[src/rtl/prog_loader_pkg.sv]
// Shared constants for the byte-stream program loader: FSM encoding, command bytes
// and header field sizes.
package prog_loader_pkg;

    typedef logic [2:0] state_t;

    localparam state_t ST_IDLE  = 3'd0;
    localparam state_t ST_ADDR  = 3'd1;
    localparam state_t ST_LEN   = 3'd2;
    localparam state_t ST_DATA  = 3'd3;
    localparam state_t ST_WRITE = 3'd4;
    localparam state_t ST_RUN   = 3'd5;
    localparam state_t ST_ERROR = 3'd6;

    localparam logic [7:0] CMD_IMEM = 8'h01;
    localparam logic [7:0] CMD_DMEM = 8'h02;
    localparam logic [7:0] CMD_RUN  = 8'h03;
    localparam logic [7:0] CMD_HALT = 8'h04;

    localparam int ADDR_BYTES = 4;
    localparam int LEN_BYTES  = 2;

    function automatic int max_int(input int a, input int b);
        return (a > b) ? a : b;
    endfunction

endpackage

[src/rtl/byte_assembler.sv]
// Little-endian N-byte accumulator: byte k of a field lands in bits [8k+7:8k].
// acc_nxt shows the value including the byte accepted this cycle; last flags the final byte.
module byte_assembler #(
    parameter int MAXB = 8,
    parameter int CW   = $clog2(MAXB + 1)
) (
    input  logic                clock,
    input  logic                reset,
    input  logic                byte_vld,
    input  logic [7:0]          byte_dat,
    input  logic [CW-1:0]       nbytes,
    output logic [8*MAXB-1:0]   acc_dat,
    output logic [8*MAXB-1:0]   acc_nxt,
    output logic                last
);

    logic [CW-1:0]     cnt_q, cnt_d;
    logic [8*MAXB-1:0] acc_q, acc_d;

    assign last    = byte_vld && (cnt_q == nbytes - 1'b1);
    assign acc_dat = acc_q;
    assign acc_nxt = acc_d;

    always_comb begin
        acc_d = acc_q;
        cnt_d = cnt_q;
        if (byte_vld) begin
            // First byte of a field clears stale upper bytes from a longer previous field.
            if (cnt_q == '0) begin
                acc_d = '0;
            end
            for (int i = 0; i < MAXB; i++) begin
                if (cnt_q == CW'(i)) begin
                    acc_d[8*i +: 8] = byte_dat;
                end
            end
            cnt_d = last ? '0 : cnt_q + 1'b1;
        end
    end

    always_ff @(posedge clock or negedge reset) begin
        if (!reset) begin
            cnt_q <= '0;
            acc_q <= '0;
        end else begin
            cnt_q <= cnt_d;
            acc_q <= acc_d;
        end
    end

endmodule

[src/rtl/prog_loader.sv]
// Framed byte-stream loader writing IMEM/DMEM words and gating the core reset.
// A word is written the cycle after its last byte; in_ready drops only for that write cycle.
module prog_loader
    import prog_loader_pkg::*;
#(
    parameter int ADDR_W = 32,
    parameter int IMEM_W = 32,
    parameter int DMEM_W = 64
) (
    input  logic              clock,
    input  logic              reset,
    input  logic              in_valid,
    input  logic [7:0]        in_data,
    output logic              in_ready,
    output logic              imem_we,
    output logic [ADDR_W-1:0] imem_addr,
    output logic [IMEM_W-1:0] imem_wdata,
    output logic              dmem_we,
    output logic [ADDR_W-1:0] dmem_addr,
    output logic [DMEM_W-1:0] dmem_wdata,
    output logic              core_reset,
    output logic              busy,
    output logic              error,
    output logic [15:0]       words_loaded
);

    localparam int IMEM_B = IMEM_W / 8;
    localparam int DMEM_B = DMEM_W / 8;
    localparam int MAXB   = max_int(max_int(IMEM_B, DMEM_B), ADDR_BYTES);
    localparam int CW     = $clog2(MAXB + 1);
    localparam int AW     = 8 * MAXB;

    state_t            state_q, state_d;
    logic [ADDR_W-1:0] addr_q, addr_d;
    logic [15:0]       rem_q, rem_d;
    logic [15:0]       words_q, words_d;
    logic              tgt_dmem_q, tgt_dmem_d;
    logic              core_reset_q, core_reset_d;
    logic              rdy_en_q;

    logic              accept;
    logic              asm_vld;
    logic              asm_last;
    logic [CW-1:0]     asm_n;
    logic [CW-1:0]     bpw;
    logic [AW-1:0]     acc_dat, acc_nxt;
    logic              unused_acc;

    // rdy_en_q keeps in_ready low while reset is held and for the first edge after release.
    assign in_ready = rdy_en_q && (state_q != ST_WRITE);
    assign accept   = in_valid && in_ready;
    assign asm_vld  = accept && (state_q == ST_ADDR || state_q == ST_LEN || state_q == ST_DATA);
    assign bpw      = tgt_dmem_q ? CW'(DMEM_B) : CW'(IMEM_B);

    always_comb begin
        asm_n = bpw;
        case (state_q)
            ST_ADDR: asm_n = CW'(ADDR_BYTES);
            ST_LEN:  asm_n = CW'(LEN_BYTES);
            default: asm_n = bpw;
        endcase
    end

    byte_assembler #(.MAXB(MAXB), .CW(CW)) u_asm (
        .clock    (clock),
        .reset    (reset),
        .byte_vld (asm_vld),
        .byte_dat (in_data),
        .nbytes   (asm_n),
        .acc_dat  (acc_dat),
        .acc_nxt  (acc_nxt),
        .last     (asm_last)
    );

    assign unused_acc = ^acc_nxt;

    always_comb begin
        state_d    = state_q;
        addr_d     = addr_q;
        rem_d      = rem_q;
        words_d    = words_q;
        tgt_dmem_d = tgt_dmem_q;
        case (state_q)
            ST_IDLE: begin
                if (accept) begin
                    case (in_data)
                        CMD_IMEM: begin state_d = ST_ADDR; tgt_dmem_d = 1'b0; end
                        CMD_DMEM: begin state_d = ST_ADDR; tgt_dmem_d = 1'b1; end
                        CMD_RUN:  state_d = ST_RUN;
                        CMD_HALT: state_d = ST_IDLE;
                        default:  state_d = ST_ERROR;
                    endcase
                end
            end
            ST_ADDR: begin
                if (asm_last) begin
                    addr_d  = acc_nxt[ADDR_W-1:0];
                    state_d = ST_LEN;
                end
            end
            ST_LEN: begin
                if (asm_last) begin
                    rem_d   = acc_nxt[15:0];
                    state_d = (acc_nxt[15:0] == 16'd0) ? ST_IDLE : ST_DATA;
                end
            end
            ST_DATA: begin
                if (asm_last) begin
                    state_d = ST_WRITE;
                end
            end
            ST_WRITE: begin
                addr_d  = addr_q + ADDR_W'(bpw);
                rem_d   = rem_q - 16'd1;
                words_d = (words_q == 16'hFFFF) ? words_q : words_q + 16'd1;
                state_d = (rem_q == 16'd1) ? ST_IDLE : ST_DATA;
            end
            ST_RUN: begin
                if (accept && in_data == CMD_HALT) begin
                    state_d = ST_IDLE;
                end
            end
            ST_ERROR: state_d = ST_ERROR;
            default:  state_d = ST_ERROR;
        endcase
        core_reset_d = (state_d != ST_RUN);
    end

    always_ff @(posedge clock or negedge reset) begin
        if (!reset) begin
            state_q      <= ST_IDLE;
            addr_q       <= '0;
            rem_q        <= '0;
            words_q      <= '0;
            tgt_dmem_q   <= 1'b0;
            core_reset_q <= 1'b1;
            rdy_en_q     <= 1'b0;
        end else begin
            state_q      <= state_d;
            addr_q       <= addr_d;
            rem_q        <= rem_d;
            words_q      <= words_d;
            tgt_dmem_q   <= tgt_dmem_d;
            core_reset_q <= core_reset_d;
            rdy_en_q     <= 1'b1;
        end
    end

    assign imem_we      = (state_q == ST_WRITE) && !tgt_dmem_q;
    assign dmem_we      = (state_q == ST_WRITE) && tgt_dmem_q;
    assign imem_addr    = addr_q;
    assign dmem_addr    = addr_q;
    assign imem_wdata   = acc_dat[IMEM_W-1:0];
    assign dmem_wdata   = acc_dat[DMEM_W-1:0];
    assign core_reset   = core_reset_q;
    assign busy         = (state_q == ST_ADDR) || (state_q == ST_LEN) ||
                          (state_q == ST_DATA) || (state_q == ST_WRITE);
    assign error        = (state_q == ST_ERROR);
    assign words_loaded = words_q;

endmodule

[config.mk]
export PLATFORM = ihp-sg13g2
export DESIGN_NAME = prog_loader
export DESIGN_NICKNAME = d
export VERILOG_FILES = /design/src/rtl/prog_loader_pkg.sv /design/src/rtl/byte_assembler.sv /design/src/rtl/prog_loader.sv
export SDC_FILE = /design/constraint.sdc
export NUM_CORES = 1
export LEC_CHECK = 0
export BUFFER_PORTS_ARGS = -buffer_cell sg13g2_buf_1
export CELL_PAD_IN_SITES_DETAIL_PLACEMENT = 1
export CELL_PAD_IN_SITES_GLOBAL_PLACEMENT = 1
export CORE_MARGIN = 18
export CORE_UTILIZATION = 35
export CTS_CLUSTER_DIAMETER = 200
export DETAILED_ROUTE_END_ITERATION = 12
export PLACE_DENSITY_LB_ADDON = 0.3
export SKIP_LAST_GASP = 1
export SLEW_MARGIN = 30
export SYNTH_ARGS = -nofsm -noshare
export SYNTH_HDL_FRONTEND = slang
export SYNTH_SLANG_ARGS = --single-unit
[constraint.sdc]
create_clock -name clock -period 1.67 [get_ports clock]
set_input_delay 0.334 -clock clock [delete_from_list [all_inputs] [get_ports clock]]
set_output_delay 0.334 -clock clock [all_outputs]
set_load 0.03 [all_outputs]
# Word-level counts from Yosys, hierarchy flattened
# Index checks and enable logic that the tools add are counted.
# word_totals
ff_bits,138
input_bits,11
output_inout_bits,182
wordCells,100
# classes
addsub,5
n_eq_ne,24
n_mux,27
n_bitwise,1
reduce_logical,30
# op_table
operator,n
32-bit two-way mux,2
64-bit two-way mux,1
8-bit two-way mux,8
32-bit case mux with 2 select lines,1
32-bit by 4-bit adder with 32-bit output,1
16-bit case mux with 2 select lines,1
3-bit case mux with 6 select lines,1
16-bit by 1-bit adder with 16-bit output (second input constant),1
16-bit by 1-bit == test with 1-bit output (second input constant),1
16-bit == test (second input constant),1
4-bit by 3-bit == test with 1-bit output (second input constant),4
8-bit by 2-bit == test with 1-bit output (second input constant),2
16-bit zero test,1
16-bit two-way mux,1
16-bit by 1-bit subtractor with 16-bit output (second input constant),1
3-bit two-way mux,5
2-bit AND reduction,7
2-bit nonzero test,7
3-bit == test (second input constant),3
3-bit case mux with 3 select lines,1
4-bit by 2-bit == test with 1-bit output (second input constant),2
8-bit by 1-bit == test with 1-bit output (second input constant),1
8-bit by 3-bit == test with 1-bit output (second input constant),1
4-bit two-way mux,2
19 further kinds,31

# Logic depth before layout (Yosys ltp)
# Gate-level depths: netlist of run 1.
# logic_depth
ltp_word,10
depth_mapped,10
ltp_nobuf,5

# Hierarchy
# From an unflattened synthesis of run 1, not the netlist that was laid out.
# unflattened
hier_cells,813
area_unflattened_um2,12966.6
# by_module_without_submodules
mod,n_inst,cells_per_inst,area_per_inst_um2,seq_area_each_um2
prog_loader,1,558,7904.7,3429.2
byte_assembler,1,255,5061.9,3331.2

# Worst setup path before layout of run 1
# No wires, ideal clock.
# synth_path
path_kind,input port to flip-flop
from,input in_valid
to,register addr_q[6] (netlist: dmem_addr[6])
setup_time_ps,125
arrival_time_ps,1236
t_required_ps,1545
path_slack_ps,309
cell_stages,7
path_buffers,2
path_cell_list,nand3b_1 buf_2 nor4_2 buf_4 mux2_1 a221oi_1 o21ai_1
# synth_between
elab_chain_cells,5
elab_cells_between_ends,8
cone_classes,eq/ne (1); mux (3); reduce/logical (4)
# synth_rtl
item,line_no,rtl
"start, declared",prog_loader.sv:12,"input logic in_valid,"
1-bit logical AND,prog_loader.sv:51,assign accept = in_valid && in_ready;
1-bit logical AND,prog_loader.sv:52,assign asm_vld = accept && (state_q == ST_ADDR || state_q == ST_LEN || state_q == ST_DATA);
32-bit two-way mux,byte_assembler.sv:27,if (byte_vld) begin
via acc_nxt[6],prog_loader.sv:46,"logic [AW-1:0] acc_dat, acc_nxt;"
32-bit two-way mux,prog_loader.sv:96,if (asm_last) begin
32-bit case mux with 2 select lines,prog_loader.sv:83,case (state_q)
"end signal, assigned",prog_loader.sv:140,addr_q <= addr_d;
"end, declared",prog_loader.sv:34,"logic [ADDR_W-1:0] addr_q, addr_d;"
# The timed path passes the listed nets, and every way through them passes these cells. The select of a mux whose other input is x is not followed.
# A chain may end at the register's enable or synchronous reset.

# Worst setup path after layout of run 1
# layout_path
from,register state_q[0]
to,output imem_we
# layout_between
elab_chain_cells,2
# layout_rtl
item,line_no,rtl
"start, declared",prog_loader.sv:33,"state_t state_q, state_d;"
"start signal, assigned",prog_loader.sv:139,state_q <= state_d;
3-bit == test,prog_loader.sv:149,assign imem_we = (state_q == ST_WRITE) && !tgt_dmem_q;
1-bit logical AND,prog_loader.sv:149,
"end, declared",prog_loader.sv:15,"output logic imem_we,"
# No other way between the ends.

==> load_flow_metrics.sql, run 1 <==
INSERT INTO impl_metrics (metric_group, metric, value, unit) VALUES
('run_status', 'outcome', 'finished, violations left', ''),
('run_status', 'failed_checks', 'max-fanout violations', ''),
('sta', 'finalMaxSlewViolations', '0', ''),
('clock_tree', 'buffers_from_clock_root_to_sink_at_most', '3', ''),
('floorplanning', 'coreArea', '0.0388', 'mm²'),
('routing', 'post_drt_wl_per_cell', '34.3', 'µm'),
('logic_synthesis', 'synth.net_count', '871', ''),
('finish', 'antenna_cells_inserted', '0', ''),
('setup_path', 'worst-endpoint-arrival', '1210', 'ps'),
('clock_tree', 'post-cts-setup-buffers', '0', ''),
('floorplanning', 'boundaryPins', '193', ''),
('place', 'detailedPlace.worstSlack', '29.8', 'ps'),
('floorplanning', 'chipHeight', '234', 'µm'),
('clock_tree', 'htree_num_levels', '5', ''),
('sta', 'drv_fanout', '1', ''),
('finish', 'n_fill_cell', '2702', ''),
('sta', 'post-route-min-period', '1540', 'ps'),
('global_route', 'track_usage', '9.17', '%'),
('sta', 'grt_setup_unrepaired', 'false', ''),
('pwr', 'power.ir.vdd_worst', '11.2', 'mV'),
('hold_path', 'worst_hold_path_type', 'reg -> reg', ''),
('sta', 'timing.final.setup_violations', '0', ''),
('pwr', 'part_of_the_total_power_dissipated_in_the_clock_network', '28.4', '%'),
('floorplanning', 'number_of_tap_cells_added_at_floorplan', '0', ''),
('pwr', 'leakagePower', '1380', 'nW'),
('hold_path', 'critical_hold_path_startpoint', 'u_asm.acc_dat[37]', ''),
('routing', 'dr_wl_metal3', '18.2', 'mm'),
('setup_path', 'worst_ep_required_time', '1340', 'ps'),
('finish', 'final_core_utilization', '42.8', '%'),
('setup_path', 'reg2regPathDepth', '8', ''),
('pwr', 'combinationalPowerShare', '27.0', '%'),
('global_route', 'number_of_antenna_violations_at_the_first_check_in_global_routing', '0', ''),
('logic_synthesis', 'synth-main-ff-cell', 'sg13g2_dfrbpq_1', ''),
('setup_path', 'critical_path_peak_fanout', '8', ''),
('routing', 'post_drt_via_cell_ratio', '6.32', ''),
('logic_synthesis', 'ys_ff_latch', '138', ''),
('routing', 'remaining_drc_errors', '0', ''),
('clock_tree', 'clk-insertion-delay-late', '370', 'ps'),
('pwr', 'p_sw_share', '31.8', '%'),
('finish', 'synthToLayoutAreaGrowth', '21.4', '%'),
('routing', 'detail_route.wirelength', '38.0', 'mm'),
('floorplanning', 'floorplan_die_width', '234', 'µm'),
('floorplanning', 'floorplan.initialDensity', '35.3', '%'),
('clock_tree', 'tritoncts', 'done', ''),
('finish', 'total_area_of_multi_input_combinational_cells', '0.00551', 'mm²'),
('setup_path', 'cp-end-kind', 'output pin', ''),
('pwr', 'cellPowerDensity', '872', 'mW/mm²'),
('logic_synthesis', 'synth_area_per_cell', '15.9', 'µm²'),
('setup_path', 'worst_setup_path_start_kind', 'flop', ''),
('place', 'dpl-instance-area', '0.0150', 'mm²'),
('clock_tree', 'cts_inserted_buffers', '49', ''),
('logic_synthesis', 'synth.largest_area_cell', 'sg13g2_dfrbpq_1', ''),
('logic_synthesis', 'synth.yosys.seq_area_share', '49.4', '%'),
('clock_tree', 'cts.sinks', '138', ''),
('floorplanning', 'die_area', '0.0546', 'mm²'),
('routing', 'ant_nets', '0', ''),
('clock_tree', 'clock-root-buffer', 'sg13g2_buf_8', ''),
('sta', 'worstMarginPinSlew', '352', 'ps'),
('routing', 'via_count', '7000', ''),
('logic_synthesis', 'ys_types', '34', ''),
('routing', 'detail_route.wirelength.metal2', '19.2', 'mm'),
('routing', 'drt_first_iter_violations', '356', ''),
('clock_tree', 'clk_pin_slew', '30', 'ps'),
('global_route', 'number_of_global_route_vias_before_repair', '7474', ''),
('logic_synthesis', 'post_synth_main_area_contributors', 'sg13g2_dfrbpq_1, sg13g2_buf_1, sg13g2_nand3_1', ''),
('place', 'port-buffer-count', '192', ''),
('sta', 'period_share', '92.5', '%'),
('setup_path', 'timing.rr.start', 'state_q[0]', ''),
('floorplanning', 'num_rows', '52', ''),
('global_route', 'total_congestion_overflow_after_global_routing', '0', ''),
('logic_synthesis', 'synthesis.instances', '860', '');
==> final cells by class <==
type | instances | area share [%]
Tie cell | 1 | 0.0437
Timing Repair Buffer | 317 | 14.9
Clock buffer | 49 | 9.06
Inverter | 53 | 1.75
Clock inverter | 10 | 0.328
Multi-Input combinational cell | 540 | 33.2
Sequential cell | 138 | 40.7
==> cell usage after synthesis, drive strengths merged (10+ instances only) <==
master    n
xnor2    16
buf     128
nor4     27
nor3     35
and3     12
and4     10
nand4    24
nor2     46
nand2    70
mux2     26
or2      12
and2     21
inv      53
dfrbpq  138
or3      11
a21oi    24
nand2b   11
a22oi    17
nand3    73
o21ai    71
==> logic make-up (layout without fill, tap and decap cells) <==
kind of cell / after synthesis / count (layout) / synth area share, %
AND/OR/NAND/NOR: 365 / 365 / 25.2
flip-flops: 138 / 138 / 49.4
other: 1 / 1 / 0.0531
XOR/XNOR: 24 / 24 / 2.55
AO/OA/AOI/OAI: 125 / 125 / 8.98
buffers and inverters: 181 / 429 / 10.3
multiplexers: 26 / 26 / 3.45
==> registers in the layout (all words and copies together), names as in the netlist <==
name           cells
rdy_en_q           1
rem_q             16
state_q            3
tgt_dmem_q         1
words_loaded      16
u_asm.acc_dat     64
dmem_addr         32
core_reset         1
u_asm.cnt_q        4
==> critical path, cell delays in order, from the launching register on <==
cell	delay (ps)
sg13g2_dfrbpq_1	230
sg13g2_nor2_2	130
sg13g2_nand2_1	90
sg13g2_buf_4	130
sg13g2_nor2_1	110
sg13g2_buf_2	150
==> power by group through the flow <==
stage,Combinational (mW),Sequential [mW],Clock (mW)
CTS,3.95,6.48,4.15
detailed placement,3.93,6.51,0
global placement,3.90,6.50,0
floorplan,2.10,6.97,0
finish,3.91,6.45,4.12
global route,4.26,6.59,4.32
==> through the flow <==
stage | hold slack [ps] | power [mW]
after floorplan | 274 | 9.06
after global placement | 273 | 10.4
after detailed placement | 276 | 10.4
after CTS | 283 | 14.6
after global routing | 299 | 15.2
final | 279 | 14.5
==> worst max-delay path by stage <==
stage                          start            end
after global placement      in_valid  dmem_addr[21]
after floorplan             in_valid   dmem_addr[6]
after global routing      state_q[0]  dmem_addr[25]
final                     state_q[0]        imem_we
after detailed placement    in_valid  dmem_addr[25]
after CTS                 state_q[2]        dmem_we
==> layout by cell type (no fill, tap or decap), types with 9 or more instances in the layout <==
cell type / n
sg13g2_a21oi_1: 24
sg13g2_a221oi_1: 9
sg13g2_a22oi_1: 17
sg13g2_and2_1: 21
sg13g2_and3_1: 12
sg13g2_and4_1: 10
sg13g2_buf_1: 287
sg13g2_buf_16: 16
sg13g2_buf_2: 19
sg13g2_buf_8: 39
sg13g2_dfrbpq_1: 137
sg13g2_inv_1: 62
sg13g2_mux2_1: 26
sg13g2_nand2_1: 70
sg13g2_nand2b_1: 10
sg13g2_nand3_1: 73
sg13g2_nand4_1: 24
sg13g2_nor2_1: 45
sg13g2_nor3_1: 31
sg13g2_nor4_1: 23
sg13g2_o21ai_1: 71
sg13g2_or2_1: 12
sg13g2_or3_1: 10
sg13g2_xnor2_1: 16
==> metal layers <==
| metal | share of wire [%] | GRT usage (%) | vias up |
|---|---|---|---|
| Metal1 | - | - | 3519 |
| Metal2 | 50 | 21.9 | 3381 |
| Metal3 | 48 | 15.4 | 100 |
| Metal4 | 1.7 | 0 | 0 |
| Metal5 | 0 | 0 | - |
==> what timing repair did <==
action                     4_1_cts  5_1_grt
setup endpoints to repair        3       23
hold buffers                     0        0
pin swaps                        0        0
gates resized for setup          3        5
Note: power is estimated with default switching activity, not from simulation.
==> run 2: changes to the inputs <==
--- a/config.mk
+++ b/config.mk
@@ -9,7 +9,7 @@
 export CELL_PAD_IN_SITES_DETAIL_PLACEMENT = 1
 export CELL_PAD_IN_SITES_GLOBAL_PLACEMENT = 1
 export CORE_MARGIN = 18
-export CORE_UTILIZATION = 35
+export CORE_UTILIZATION = 43
 export CTS_CLUSTER_DIAMETER = 200
 export DETAILED_ROUTE_END_ITERATION = 12
 export PLACE_DENSITY_LB_ADDON = 0.3
==> constraint.sdc (replaced) <==
create_clock -name clock -period 1.67 [get_ports clock]
set_input_delay 0 -clock clock [delete_from_list [all_inputs] [get_ports clock]]
set_output_delay 0 -clock clock [all_outputs]
set_load 0.03 [all_outputs]
==> run 2 against run 1 <==
The flow still finishes with violations (max-fanout violations). Worst hold slack got worse by 250 ps. Highest routed layer is now Metal5. Die area decreased by 16%. Sequential power about the same. Largest cell class unchanged. Wire length down 3.4%. Clock power about the same. Core utilization is 10 points higher. Via count down 1.3%. Global-route usage up 1.5 points. Largest power group unchanged. First-iteration DRC count rose by 3.1%.
==> load_flow_metrics.sql, run 2 (synthesized netlist as in run 1, its figures left out) <==
INSERT INTO impl_metrics (metric_group, metric, value, unit) VALUES
('run_status', 'outcome', 'finished, violations left', ''),
('run_status', 'failed_checks', 'max-fanout violations', ''),
('finish', 'layout_common_cells', 'sg13g2_buf_1, sg13g2_dfrbpq_1, sg13g2_nand3_1', ''),
('pwr', 'leakagePower', '901', 'nW'),
('finish', 'antenna_cells_inserted', '0', ''),
('finish', 'synthToLayoutAreaGrowth', '20.2', '%'),
('setup_path', 'critical_path_top_delay_cell', 'sg13g2_dfrbpq_1', ''),
('finish', 'n_fill_cell', '2091', ''),
('finish', 'net_count_reported_at_finish', '1102', ''),
('sta', 'fmaxAchievable', '631', 'MHz'),
('clock_tree', 'cts.sinks', '138', ''),
('pwr', 'cellPowerDensity', '877', 'mW/mm²'),
('sta', 'finalMaxSlewViolations', '0', ''),
('setup_path', 'worst-endpoint-arrival', '1580', 'ps'),
('routing', 'remaining_drc_errors', '0', ''),
('finish', 'layout.cells.most_common', 'sg13g2_buf_1', ''),
('finish', 'largest_register_ffs', '64', ''),
('hold_path', 'hold_depth', '4', ''),
('floorplanning', 'floorplan.initialDensity', '44.2', '%'),
('clock_tree', 'clk_pin_slew', '20', 'ps'),
('setup_path', 'critical_path_peak_fanout', '8', ''),
('setup_path', 'timing.rr.start', 'state_q[0]', ''),
('clock_tree', 'tritoncts', 'done', ''),
('routing', 'firstDrtPassIters', '4', ''),
('global_route', 'number_of_antenna_violations_at_the_first_check_in_global_routing', '0', ''),
('sta', 'timing.hold.ws', '27.9', 'ps'),
('routing', 'post_drt_via_cell_ratio', '6.28', ''),
('clock_tree', 'clock-root-buffer', 'sg13g2_buf_8', ''),
('clock_tree', 'buffers_from_clock_root_to_sink_at_most', '3', ''),
('routing', 'via_count', '6906', ''),
('pwr', 'totalPowerFinal', '14.4', 'mW'),
('floorplanning', 'floorplan_die_width', '214', 'µm'),
('setup_path', 'critical_path.top_delay_family', 'buffers and inverters', ''),
('global_route', 'track_usage', '10.6', '%'),
('clock_tree', 'clk-insertion-delay-late', '370', 'ps'),
('routing', 'post_drt_wl_per_cell', '33.4', 'µm'),
('hold_path', 'holdPathEnd', 'u_asm.acc_dat[50]', ''),
('setup_path', 'cp_slowest_stage_delay', '270', 'ps'),
('floorplanning', 'number_of_tap_cells_added_at_floorplan', '0', ''),
('global_route', 'number_of_global_route_vias_before_repair', '7477', ''),
('floorplanning', 'boundaryPins', '193', ''),
('setup_path', 'cp-end-kind', 'output pin', ''),
('sta', 'drv_fanout', '1', ''),
('routing', 'drt_first_iter_violations', '367', ''),
('finish', 'drive_gt1_share', '6.46', '%'),
('sta', 'layout_setup_ws', '86.4', 'ps'),
('sta', 'timing.final.setup_violations', '0', ''),
('floorplanning', 'num_rows', '46', ''),
('place', 'gp_congestion', '0.554', ''),
('routing', 'dr_wl_metal3', '17.5', 'mm'),
('clock_tree', 'htree_num_levels', '5', ''),
('clock_tree', 'cts_inserted_buffers', '49', ''),
('sta', 'finClkSkew', '11.2', 'ps'),
('routing', 'detail_route.wirelength', '36.7', 'mm'),
('hold_path', 'worst_hold_path_type', 'in -> reg', ''),
('setup_path', 'reg2regPathDepth', '7', ''),
('floorplanning', 'coreArea', '0.0310', 'mm²'),
('global_route', 'total_congestion_overflow_after_global_routing', '0', ''),
('global_route', 'largest_net_degree_at_the_start_of_global_routing', '17', ''),
('routing', 'ant_nets', '0', ''),
('sta', 'relSlewSlack', '82.9', '%'),
('hold_path', 'critical_hold_path_startpoint', 'in_data[2]', ''),
('place', 'port-buffer-count', '192', ''),
('place', 'detailed_place_hpwl', '28.7', 'mm'),
('sta', 'post-route-min-period', '1580', 'ps'),
('sta', 'grt_setup_unrepaired', 'true', ''),
('finish', 'final_core_utilization', '53.1', '%'),
('setup_path', 'worst_ep_required_time', '1670', 'ps'),
('setup_path', 'timing.critical_path.cells', 'nor2_2, nand2_1, buf_4, buf_1, buf_1, and2_1, buf_1', ''),
('routing', 'detail_route.wirelength.metal2', '18.2', 'mm'),
('sta', 'worstMarginPinSlew', '429', 'ps'),
('setup_path', 'internal_reg_to_reg_setup_slack', '120', 'ps'),
('place', 'detailedPlace.worstSlack', '103', 'ps'),
('floorplanning', 'chipHeight', '214', 'µm'),
('setup_path', 'worst_setup_path_start_kind', 'flop', ''),
('sta', 'period_share', '94.8', '%'),
('pwr', 'power.ir.vdd_worst', '20.7', 'mV'),
('setup_path', 'cpMostUsedCell', 'sg13g2_buf_1', ''),
('setup_path', 'rr_endpoint', 'dmem_addr[5]', ''),
('job', 'max-cap-violations', '0', ''),
('floorplanning', 'die_area', '0.0459', 'mm²'),
('setup_path', 'crit_buf_inv', '4', ''),
('setup_path', 'critical_path_class', 'reg -> out', ''),
('routing', 'wl_metal4', '951', 'µm'),
('setup_path', 'critical_path_cell_count', '7', ''),
('global_route', 'grt_pass1_wl', '55.4', 'mm'),
('sta', 'final-hold-violation-count', '0', '');
==> run 2: layout make-up <==
type                       instances  area (µm²)  share of cell area (%)
tie                                1        7.26                  0.0442
timing repair buffer             308        2320                    14.1
sequential                       138        6760                    41.1
inverter                          53         290                    1.77
multi-input combinational        540        5500                    33.5
clock inverter                    10        54.4                   0.331
clock buffer                      49        1500                    9.15
==> run 2: power breakdown <==
part	internal [mW]	switching [mW]
Clock	2.85	1.24
Sequential	5.86	0.619
Combinational	1.14	2.70
Total	9.85	4.56
==> run 2: metrics by stage <==
stage	area (µm²)	cells	TNS (ps)
after global routing	16400	1099	-357
after floorplan	13700	860	0
after global placement	14800	1033	0
after detailed placement	14800	1033	0
after CTS	16400	1097	0
final	16400	1099	0
==> run 2: timing repair <==
item | 4_1_cts | 5_1_grt
setup buffers | 0 | 3
hold buffers | 5 | 0
endpoints found under the hold margin | 7 | 0
setup endpoints to repair | 1 | 16
pin swaps | 0 | 1
resized for setup | 1 | 4
==> run 2: worst max path at each step <==
stage	to	slack (ps)	from
6_report	in_ready	90	state_q[0]
3_3_place_gp	dmem_addr[3]	170	state_q[0]
4_1_cts	imem_we	60	state_q[0]
5_1_grt	dmem_addr[2]	-50	u_asm.cnt_q[1]
2_1_floorplan	dmem_addr[27]	320	dmem_addr[5]
3_5_place_dp	dmem_addr[3]	100	state_q[0]
==> run 2: metal layers <==
metal | share of wire (%) | track usage (%) | up-vias
Metal3 | 48 | 17.9 | 120
Metal4 | 2.6 | 0.356 | 2
Metal5 | 0.20 | 0 | -
Metal1 | - | - | 3498
Metal2 | 50 | 25.0 | 3286
==> run 2: worst min-delay path: cells and delay by family <==
family                 cells  cell delay, ps
buffers and inverters      2             240
AND/OR/NAND/NOR            1              80
AO/OA/AOI/OAI              1              40
==> run 3: changes to the inputs <==
==> constraint.sdc (replaced) <==
create_clock -name clock -period 1.67 [get_ports clock]
set_input_delay 0.501 -clock clock [delete_from_list [all_inputs] [get_ports clock]]
set_output_delay 0.501 -clock clock [all_outputs]
set_load 0.03 [all_outputs]
==> run 3 against run 2 <==
The flow still finishes with violations (max-fanout violations). Flip-flop and latch count stayed put. Worst setup slack worse by 54 ps. Non-clock buffer count is 35 higher. Critical path type unchanged.
==> load_flow_metrics.sql, run 3 (synthesized netlist as in run 1, its figures left out) <==
INSERT INTO impl_metrics (metric_group, metric, value, unit) VALUES
('setup_path', 'worst_ep_required_time', '1170', 'ps'),
('place', 'detailed_place_hpwl', '30.0', 'mm'),
('sta', 'grt_setup_unrepaired', 'true', ''),
('run_status', 'failed_checks', 'max-fanout violations', ''),
('global_route', 'number_of_antenna_violations_at_the_first_check_in_global_routing', '0', ''),
('sta', 'relSlewSlack', '84.7', '%'),
('finish', 'antenna_cells_inserted', '0', ''),
('pwr', 'leakagePower', '872', 'nW'),
('sta', 'finClkSkew', '11.0', 'ps'),
('clock_tree', 'clk_pin_slew', '20', 'ps'),
('sta', 'finalMaxSlewViolations', '0', ''),
('hold_path', 'worst_hold_path_type', 'reg -> reg', ''),
('routing', 'post_drt_via_cell_ratio', '6.30', ''),
('sta', 'post-route-min-period', '1640', 'ps'),
('job', 'max-cap-violations', '0', ''),
('floorplanning', 'chipHeight', '214', 'µm'),
('sta', 'fmaxAchievable', '611', 'MHz'),
('finish', 'synthToLayoutAreaGrowth', '24.2', '%'),
('routing', 'remaining_drc_errors', '0', ''),
('routing', 'dr_wl_metal3', '18.3', 'mm'),
('sta', 'final-hold-violation-count', '0', ''),
('clock_tree', 'clock-root-buffer', 'sg13g2_buf_8', ''),
('setup_path', 'critical_path_class', 'reg -> out', ''),
('sta', 'worstMarginPinSlew', '383', 'ps'),
('routing', 'firstDrtPassIters', '5', ''),
('setup_path', 'internal_reg_to_reg_setup_slack', '80', 'ps'),
('floorplanning', 'floorplan.initialDensity', '44.2', '%'),
('routing', 'drt_first_iter_violations', '404', ''),
('global_route', 'largest_net_degree_at_the_start_of_global_routing', '17', ''),
('setup_path', 'worst-endpoint-arrival', '1140', 'ps'),
('floorplanning', 'boundaryPins', '193', ''),
('floorplanning', 'coreArea', '0.0310', 'mm²'),
('run_status', 'outcome', 'finished, violations left', ''),
('global_route', 'track_usage', '11.1', '%'),
('clock_tree', 'cts_inserted_buffers', '49', ''),
('finish', 'layout_common_cells', 'sg13g2_buf_1, sg13g2_dfrbpq_1, sg13g2_nand3_1', ''),
('finish', 'layout.cells.most_common', 'sg13g2_buf_1', ''),
('setup_path', 'cp-end-kind', 'output pin', ''),
('clock_tree', 'clk-insertion-delay-late', '370', 'ps'),
('global_route', 'number_of_global_route_vias_before_repair', '7506', ''),
('routing', 'detail_route.wirelength', '38.5', 'mm'),
('clock_tree', 'buffers_from_clock_root_to_sink_at_most', '3', ''),
('clock_tree', 'tritoncts', 'done', ''),
('global_route', 'total_congestion_overflow_after_global_routing', '0', ''),
('floorplanning', 'num_rows', '46', ''),
('floorplanning', 'number_of_tap_cells_added_at_floorplan', '0', ''),
('global_route', 'grt_pass1_wl', '57.1', 'mm'),
('finish', 'net_count_reported_at_finish', '1137', ''),
('setup_path', 'worst_setup_path_start_kind', 'flop', ''),
('setup_path', 'critical_path_peak_fanout', '8', ''),
('finish', 'n_fill_cell', '2077', ''),
('routing', 'detail_route.wirelength.metal2', '19.2', 'mm'),
('clock_tree', 'htree_num_levels', '5', ''),
('sta', 'timing.final.setup_violations', '0', ''),
('place', 'port-buffer-count', '192', ''),
('routing', 'wl_metal4', '1.06', 'mm'),
('global_route', 'groute.layer.metal3.usage', '18.5', '%'),
('pwr', 'totalPowerFinal', '14.6', 'mW'),
('sta', 'period_share', '98.1', '%'),
('finish', 'largest_register_ffs', '64', ''),
('floorplanning', 'floorplan_die_width', '214', 'µm'),
('clock_tree', 'cts.sinks', '138', ''),
('floorplanning', 'die_area', '0.0459', 'mm²'),
('routing', 'via_count', '7148', ''),
('place', 'gp_congestion', '0.548', ''),
('global_route', 'gr-max-usage-layer', 'Metal2', ''),
('pwr', 'cellPowerDensity', '863', 'mW/mm²'),
('routing', 'ant_nets', '0', ''),
('sta', 'drv_fanout', '1', ''),
('global_route', 'metal4_usage', '0.115', '%'),
('routing', 'post_drt_wl_per_cell', '34.0', 'µm'),
('global_route', 'metal2_usage', '26.4', '%'),
('finish', 'drive_gt1_share', '9.70', '%'),
('place', 'detailedPlace.worstSlack', '-122', 'ps'),
('pwr', 'power.ir.vdd_worst', '12.9', 'mV'),
('sta', 'layout_setup_ws', '32.4', 'ps');
==> run 3: power by group <==
part	total, mW	switching [mW]	internal, mW
Sequential	6.52	0.654	5.86
Clock	4.10	1.24	2.86
Combinational	4.03	2.77	1.26
==> run 3: final timing paths <==
check | cells after the start | end | start
min in group asynchronous | 2 | u_asm.acc_dat[45] | reset
setup / recovery | 5 | busy | state_q[1]
setup reg to reg | 5 | rem_q[15] | rem_q[4]
hold reg to reg | 2 | u_asm.acc_dat[34] | u_asm.acc_dat[34]
hold / removal | 2 | u_asm.acc_dat[34] | u_asm.acc_dat[34]
max in group asynchronous | 3 | u_asm.acc_dat[9] | reset
==> run 3: timing repair <==
| item | in CTS | in global routing |
|---|---|---|
| setup buffers | 5 | 1 |
| hold buffers | 0 | 0 |
| hold endpoints to repair | 0 | 0 |
| pin swaps | 3 | 2 |
| gates resized for setup | 11 | 4 |
| setup endpoints to repair | 4 | 10 |
==> run 3: final cells by class <==
cell class	count	area, µm²	area share, %
clock inverter	10	54.4	0.321
multi-input combinational	540	5510	32.5
timing repair buffer	343	2840	16.8
inverter	53	290	1.71
clock buffer	49	1500	8.86
sequential	138	6760	39.8
tie	1	7.26	0.0428
==> run 3: worst max-delay path, stage by stage, from the launching register on <==
cell             delay (ps)
sg13g2_dfrbpq_2         190
sg13g2_nor2_2            90
sg13g2_buf_8            110
sg13g2_buf_2            100
sg13g2_xnor2_1          120
sg13g2_buf_2            160
==> run 3: metrics by stage <==
stage	hold slack (ps)	setup TNS (ps)	utilization [%]	std cells	area, µm²
after CTS	283	0	54.8	1134	17000
after floorplan	274	0	-	860	13700
final	279	0	54.8	1134	17000
after detailed placement	277	-1350	49.5	1070	15300
after global placement	273	-260	49.5	1070	15300
after global routing	299	-23.5	54.8	1134	17000
==> run 3: layer usage <==
metal   up-vias  part of all wire (%)
Metal2     3433                    50
Metal1     3567                     -
Metal3      148                    47
Metal4        0                   2.7
Metal5        -                     0
